### config.mk
export PLATFORM = asap7
export DESIGN_NAME = conv_input_feeder
export DESIGN_NICKNAME = d
export VERILOG_FILES = /design/src/rtl/conv_pkg.sv /design/src/rtl/conv_sample_buf.sv /design/src/rtl/conv_input_feeder.sv
export SDC_FILE = /design/constraint.sdc
export NUM_CORES = 1
export LEC_CHECK = 0
export ABC_CLOCK_PERIOD_IN_PS = 220
export BUFFER_PORTS_ARGS = -buffer_cell BUFx3_ASAP7_75t_R
export CORE_MARGIN = 1
export CORE_UTILIZATION = 57
export CORNER = BC
export CTS_BUF_LIST = BUFx2_ASAP7_75t_R
export CTS_CLUSTER_DIAMETER = 5
export DETAILED_ROUTE_END_ITERATION = 7
export PLACE_DENSITY = 0.79
export SYNTH_ARGS = -nofsm -noshare
export SYNTH_HDL_FRONTEND = slang
export SYNTH_SLANG_ARGS = --single-unit
### constraint.sdc
# times in ps, capacitances in fF
create_clock -name clk -period 220 [get_ports clk]
set_input_delay 44 -clock clk [delete_from_list [all_inputs] [get_ports clk]]
set_output_delay 44 -clock clk [all_outputs]
set_load 1 [all_outputs]
### src/rtl/conv_pkg.sv
// Shared types and defaults for the 1D convolution input feeder.
// Holds the feeder state encoding, config-port select codes and sizing helpers.
package conv_pkg;

  localparam int DATA_W_DEF    = 32;
  localparam int N_SAMPLES_DEF = 16;
  localparam int K_TAPS_DEF    = 3;
  localparam int ADDR_W_DEF    = 4;

  typedef enum logic [1:0] {
    IDLE        = 2'd0,
    LOAD_KERNEL = 2'd1,
    STREAM      = 2'd2
  } feeder_state_t;

  localparam logic CFG_SEL_SAMPLE = 1'b0;
  localparam logic CFG_SEL_KERNEL = 1'b1;

  // Index width that stays at least one bit wide for single-entry tables.
  function automatic int idx_width(input int depth);
    return (depth > 1) ? $clog2(depth) : 1;
  endfunction

endpackage

### src/rtl/conv_sample_buf.sv
// Sample storage for the feeder: N x DATA_W register array, one write port,
// combinational read. Contents are deliberately not reset.
module conv_sample_buf #(
  parameter int DATA_W = 32,
  parameter int N      = 16,
  parameter int AW     = 4
) (
  input  logic              clk,
  input  logic              we,
  input  logic [AW-1:0]     wr_addr,
  input  logic [DATA_W-1:0] wr_data,
  input  logic [AW-1:0]     rd_addr,
  output logic [DATA_W-1:0] rd_data
);

  logic [DATA_W-1:0] mem [N];

  always_ff @(posedge clk) begin
    if (we) begin
      mem[wr_addr] <= wr_data;
    end
  end

  assign rd_data = mem[rd_addr];

endmodule

### src/rtl/conv_input_feeder.sv
// Upstream feeder for computing_core: presents K kernel taps on consecutive
// cycles after start, then streams N samples, advancing only on core_en.
module conv_input_feeder
  import conv_pkg::*;
#(
  parameter int DATA_W    = DATA_W_DEF,
  parameter int N_SAMPLES = N_SAMPLES_DEF,
  parameter int K_TAPS    = K_TAPS_DEF,
  parameter int ADDR_W    = ADDR_W_DEF
) (
  input  logic              clk,
  input  logic              reset,
  input  logic              cfg_we,
  input  logic              cfg_sel,
  input  logic [ADDR_W-1:0] cfg_addr,
  input  logic [DATA_W-1:0] cfg_wdata,
  input  logic              start,
  input  logic              core_en,
  output logic [DATA_W-1:0] data_kernel,
  output logic              kernel_valid,
  output logic [DATA_W-1:0] data_in_0,
  output logic              busy,
  output logic              feed_done
);

  localparam int IDX_W = idx_width(N_SAMPLES);
  localparam int T_W   = idx_width(K_TAPS);

  feeder_state_t     state_reg, state_next;
  logic [T_W-1:0]    t_reg, t_next;
  logic [IDX_W-1:0]  idx_reg, idx_next;
  logic [DATA_W-1:0] dk_reg, dk_next;
  logic              kv_reg, kv_next;
  logic [DATA_W-1:0] din_reg, din_next;
  logic              done_reg, done_next;

  logic [DATA_W-1:0] kernel_mem [K_TAPS];

  logic              cfg_open;
  logic              sample_we;
  logic              kernel_we;
  logic              idx_last;
  logic              t_last;
  logic [T_W-1:0]    t_inc;
  logic [IDX_W-1:0]  rd_addr;
  logic [DATA_W-1:0] sample_rd;

  // Config writes are only accepted while idle and inside the addressed table.
  assign cfg_open  = cfg_we && (state_reg == IDLE);
  assign sample_we = cfg_open && (cfg_sel == CFG_SEL_SAMPLE) && (32'(cfg_addr) < 32'(N_SAMPLES));
  assign kernel_we = cfg_open && (cfg_sel == CFG_SEL_KERNEL) && (32'(cfg_addr) < 32'(K_TAPS));

  assign idx_last = (idx_reg == IDX_W'(N_SAMPLES - 1));
  assign t_last   = (t_reg == T_W'(K_TAPS - 1));
  assign t_inc    = t_reg + T_W'(1);

  // The single read port serves sample[0] at start and sample[idx+1] while
  // streaming; it never runs past the last sample.
  assign rd_addr = ((state_reg == STREAM) && !idx_last) ? (idx_reg + IDX_W'(1)) : '0;

  conv_sample_buf #(
    .DATA_W (DATA_W),
    .N      (N_SAMPLES),
    .AW     (IDX_W)
  ) u_sample_buf (
    .clk     (clk),
    .we      (sample_we),
    .wr_addr (cfg_addr[IDX_W-1:0]),
    .wr_data (cfg_wdata),
    .rd_addr (rd_addr),
    .rd_data (sample_rd)
  );

  always_ff @(posedge clk) begin
    if (kernel_we) begin
      kernel_mem[cfg_addr[T_W-1:0]] <= cfg_wdata;
    end
  end

  always_comb begin
    state_next = state_reg;
    t_next     = t_reg;
    idx_next   = idx_reg;
    dk_next    = dk_reg;
    kv_next    = kv_reg;
    din_next   = din_reg;
    done_next  = 1'b0;
    case (state_reg)
      IDLE: begin
        if (start) begin
          state_next = LOAD_KERNEL;
          t_next     = '0;
          idx_next   = '0;
          din_next   = sample_rd;
          dk_next    = kernel_mem[0];
          kv_next    = 1'b1;
        end
      end
      LOAD_KERNEL: begin
        if (t_last) begin
          kv_next    = 1'b0;
          state_next = STREAM;
        end else begin
          t_next  = t_inc;
          dk_next = kernel_mem[t_inc];
        end
      end
      STREAM: begin
        if (core_en) begin
          if (idx_last) begin
            state_next = IDLE;
            done_next  = 1'b1;
          end else begin
            idx_next = idx_reg + IDX_W'(1);
            din_next = sample_rd;
          end
        end
      end
      default: begin
        state_next = IDLE;
      end
    endcase
  end

  always_ff @(posedge clk or negedge reset) begin
    if (!reset) begin
      state_reg <= IDLE;
      t_reg     <= '0;
      idx_reg   <= '0;
      dk_reg    <= '0;
      kv_reg    <= 1'b0;
      din_reg   <= '0;
      done_reg  <= 1'b0;
    end else begin
      state_reg <= state_next;
      t_reg     <= t_next;
      idx_reg   <= idx_next;
      dk_reg    <= dk_next;
      kv_reg    <= kv_next;
      din_reg   <= din_next;
      done_reg  <= done_next;
    end
  end

  assign data_kernel  = dk_reg;
  assign kernel_valid = kv_reg;
  assign data_in_0    = din_reg;
  assign busy         = (state_reg != IDLE);
  assign feed_done    = done_reg;

endmodule

==> metrics.txt <==
# TYPE chip_impl_metric gauge
chip_impl_metric{name="drc",unit=""} 0
chip_impl_info{name="path_cells",value="BUFx3 > BUFx3 > AND4x2 > BUFx3 > AND3x4 > AND3x4 > BUFx6f > BUFx6f > NOR2x1 > AO21x1"} 1
chip_impl_info{name="timing.rr.end",value="u_sample_buf.mem[15][1]$_DFFE_PP_"} 1
chip_impl_metric{name="grt_pass1_vias",unit=""} 27500
chip_impl_metric{name="worst_ep_required_time",unit="ps"} 307
chip_impl_metric{name="clk_transition_reported_paths",unit="ps"} 20
chip_impl_metric{name="dr_wl_m3",unit="mm"} 5.49
chip_impl_metric{name="synth_async_sr_flop_share",unit=""} 0.109
chip_impl_metric{name="post_layout_minimum_cycle_time",unit="ps"} 250
chip_impl_metric{name="clock_skew",unit="ps"} 11.6
chip_impl_metric{name="timing.critical_path.slowest_cell_delay",unit="ps"} 48
chip_impl_metric{name="grt_pass1_wl",unit="mm"} 15.6
chip_impl_metric{name="grt_use_total",unit=""} 0.143
chip_impl_info{name="outcome",value="complete, but fails checks"} 1
chip_impl_metric{name="worst_skew_pair.late_latency",unit="ps"} 92
chip_impl_metric{name="die_area",unit="um^2"} 869
chip_impl_metric{name="power.density",unit="mW/mm^2"} 37200
chip_impl_metric{name="largest_net_degree_at_the_start_of_global_routing",unit=""} 34
chip_impl_metric{name="top_achievable_clock_speed",unit="MHz"} 4000
chip_impl_metric{name="timing.final.ws_setup",unit="ps"} -30.0
chip_impl_metric{name="drt_iter0_drc",unit=""} 836
chip_impl_metric{name="timing_hold_violations_final",unit=""} 0
chip_impl_metric{name="syn-instance-count",unit=""} 3000
chip_impl_metric{name="vdd_drop_max",unit="mV"} 19.6
chip_impl_info{name="commonest_non_fill_non_tap_cell_in_the_layout",value="AO21x1_ASAP7_75t_R"} 1
chip_impl_info{name="reg2reg_from",value="state_reg[1]$_DFFE_PN0P_"} 1
chip_impl_info{name="rsz0062_at_grt",value="true"} 1
chip_impl_info{name="worst_path_max_delay_cell",value="DFFASRHQNx1_ASAP7_75t_R"} 1
chip_impl_metric{name="worst-path-max-fanout",unit=""} 7
chip_impl_metric{name="drt_pass_1_iters",unit=""} 4
chip_impl_metric{name="rr_worst_depth",unit=""} 10
chip_impl_metric{name="antenna_left",unit=""} 0
chip_impl_metric{name="cts_sinks",unit=""} 682
chip_impl_info{name="ctsRootBufferMaster",value="BUFx2_ASAP7_75t_R"} 1
chip_impl_metric{name="yosys_reg_bits",unit=""} 682
chip_impl_metric{name="netlist_area",unit="um^2"} 430
chip_impl_metric{name="count_of_antenna_diodes_in_the_layout",unit=""} 0
chip_impl_metric{name="floorplan.die.height",unit="um"} 29.5
chip_impl_metric{name="dr_total_vias",unit=""} 31300
chip_impl_metric{name="final.period_utilization",unit=""} 1.14
chip_impl_info{name="final_cell_mix",value="AO21x1_ASAP7_75t_R (639), DFFHQNx1_ASAP7_75t_R (608), NOR2x1_ASAP7_75t_R (540)"} 1
chip_impl_info{name="hold_path_startpoint",value="cfg_wdata[21]"} 1
chip_impl_info{name="class_of_the_tightest_hold_or_removal_check",value="in -> reg"} 1
chip_impl_metric{name="detail_route.vias_per_cell",unit=""} 8.34
chip_impl_metric{name="htree_num_levels",unit=""} 3
chip_impl_metric{name="reg2reg_setup_slack",unit="ps"} -30
chip_impl_metric{name="fillerInstances",unit=""} 3270
chip_impl_info{name="yosys_most_used_dff",value="DFFHQNx1_ASAP7_75t_R"} 1
chip_impl_metric{name="final_layout_size_suffix_gt1_frac",unit=""} 0.350
chip_impl_metric{name="worst_slew_pin_slew",unit="ps"} 95.0
chip_impl_metric{name="setup-tns-final",unit="ps"} -8242
chip_impl_metric{name="port-buffer-count",unit=""} 108
chip_impl_info{name="max_layer_used",value="M7"} 1
chip_impl_metric{name="overflow",unit=""} 0
chip_impl_metric{name="post_route_insts_no_fill",unit=""} 3752
chip_impl_info{name="failed_checks",value="negative setup slack"} 1
chip_impl_metric{name="routedLengthm2",unit="mm"} 3.48
chip_impl_metric{name="seq_area_frac_synth",unit=""} 0.477
chip_impl_metric{name="core_area",unit="um^2"} 748
chip_impl_metric{name="area.sequential",unit="um^2"} 205
chip_impl_metric{name="finalInstanceArea",unit="um^2"} 497
chip_impl_metric{name="flip_flop_count_of_the_largest_register_all_copies_and_words_added",unit=""} 512
chip_impl_metric{name="die-width",unit="um"} 29.5
chip_impl_metric{name="worst_hold_path.num_cells",unit=""} 4
chip_impl_info{name="hold_end",value="u_sample_buf.mem[11][21]$_DFFE_PP_"} 1
chip_impl_metric{name="setup_viol",unit=""} 576
chip_impl_metric{name="critical_path_arrival",unit="ps"} 337
chip_impl_metric{name="pin_count",unit=""} 109
chip_impl_metric{name="floorplan.rows",unit=""} 101
chip_impl_metric{name="m4WireLength",unit="mm"} 1.94
chip_impl_info{name="crit_type",value="reg -> reg"} 1
chip_impl_metric{name="placedCellCount",unit=""} 3318
chip_impl_metric{name="multi_input_area",unit="um^2"} 197
chip_impl_metric{name="max-clock-path-buffers",unit=""} 3
chip_impl_metric{name="number_of_max_cap_violations",unit=""} 0
chip_impl_metric{name="synthToLayoutAreaGrowth",unit="%"} 15.5
chip_impl_metric{name="finalWeightedCongestion",unit=""} 0.599
chip_impl_metric{name="syn_area_per_cell",unit="um^2"} 0.143
chip_impl_metric{name="timing_max_transition_violations_final",unit=""} 0
chip_impl_info{name="tritoncts_clock_tree",value="built"} 1
chip_impl_metric{name="synthesis.yosys.warnings",unit=""} 1
chip_impl_metric{name="cellLeakagePower",unit="nW"} 336
chip_impl_metric{name="timing.max_slew.rel_slack",unit=""} 0.703
chip_impl_metric{name="numCtsBuffers",unit=""} 116
chip_impl_info{name="critical-path-top-cell-by-count",value="BUFx3_ASAP7_75t_R"} 1
chip_impl_info{name="largest-register",value="u_sample_buf.mem"} 1
chip_impl_metric{name="placedInstanceArea",unit="um^2"} 446
chip_impl_metric{name="netlist_cell_types",unit=""} 37
chip_impl_metric{name="nNetsFinal",unit=""} 3462
chip_impl_metric{name="place_hpwl",unit="mm"} 6.57
chip_impl_info{name="endpoint_kind",value="flip-flop"} 1
chip_impl_metric{name="post_drt_wl_per_cell",unit="um"} 3.03
chip_impl_metric{name="wirelength",unit="mm"} 11.4
chip_impl_info{name="worstSetupStartpointType",value="flip-flop"} 1
chip_impl_metric{name="effective_utilization_at_floorplan",unit=""} 0.575
## how the worst max path moves through the flow
stage                     cells past startpoint                     start  slack (ps)                                 to
after global routing                          4  state_reg[1]$_DFFE_PN0P_         -33                               busy
after CTS                                     4  state_reg[1]$_DFFE_PN0P_         -21                               busy
after global placement                        8    idx_reg[1]$_DFFE_PN0P_         -16          data_in_0[31]$_DFFE_PN0P_
after floorplan                               8  state_reg[1]$_DFFE_PN0P_          -8          data_in_0[13]$_DFFE_PN0P_
after detailed placement                      8    idx_reg[1]$_DFFE_PN0P_         -18           data_in_0[6]$_DFFE_PN0P_
final                                        10  state_reg[1]$_DFFE_PN0P_         -30  u_sample_buf.mem[15][1]$_DFFE_PP_
## cell usage after synthesis, drive strengths merged, types with 7 or more instances
cell | instances | area [um^2]
AOI211 | 56 | 9.80
OAI21 | 10 | 1.17
BUF | 312 | 26.8
OA211 | 55 | 6.42
NOR2 | 548 | 47.9
NAND2 | 52 | 4.55
AND2 | 126 | 11.1
DFFHQN | 608 | 177
AO21 | 639 | 55.9
OA222 | 88 | 15.4
OAI22 | 25 | 3.65
OA22 | 140 | 20.4
OR4 | 7 | 0.714
AOI21 | 11 | 1.28
AO221 | 26 | 3.79
AND3 | 55 | 4.81
INV | 114 | 5.09
OA21 | 38 | 3.88
DFFASRHQN | 74 | 28.1
## power by group
| part | switching (mW) | leakage (nW) | internal (mW) |
|---|---|---|---|
| clock | 1.75 | 8.55 | 1.07 |
| sequential | 1.12 | 90.4 | 7.58 |
| combinational | 2.96 | 237 | 4.02 |
## through the flow
stage,util,setup WS (ps),hold WS (ps),total power [mW]
5_1_grt,0.664,-33.0,0.376,19.0
6_report,0.664,-30.0,12.0,18.5
2_1_floorplan,-,-7.74,27.1,14.2
4_1_cts,0.643,-20.9,1.21,18.2
3_5_place_dp,0.596,-17.8,39.7,15.3
3_3_place_gp,0.596,-15.9,39.3,15.2
## what timing repair did
item                                    in CTS  in global routing
endpoints found under the hold margin      678                  6
endpoints found under the setup margin     340                550
pin swaps                                   29                 65
hold buffers                                95                  4
cloned                                      33                 54
setup buffers                               24                 29
gates resized for setup                    186                162
## cell type report
cell class / instances / share of cell area
tap: 253 / 0.0148
sequential: 682 / 0.413
timing repair buffer: 533 / 0.130
clock inverter: 23 / 0.00311
multi-input combinational: 1899 / 0.397
tie: 74 / 0.00651
clock buffer: 174 / 0.0255
inverter: 114 / 0.0105
## worst max-delay path: cells and delay by family, from the launching register on
kind	cells	cell delay (ps)
DFF	1	48
buffers and inverters	5	79
AOI/OAI and AO/OA	1	17
and+or+nand+nor	4	97
## per-layer routing
metal,GRT usage,up-vias
M1,-,11200
M2,0.333,16800
M3,0.291,2790
M4,0.0460,413
M5,0.0328,24
M6,0,4
M7,0,-
## logic make-up after synthesis
group,count (synthesis),synth area share
and+or+nand+nor,796,0.163
buffers and inverters,426,0.0741
AOI/OAI and AO/OA,1092,0.284
other,1,0.000102
xor gates and xnor gates,3,0.00115
DFF,682,0.477
(Power assumes the default switching activity.)
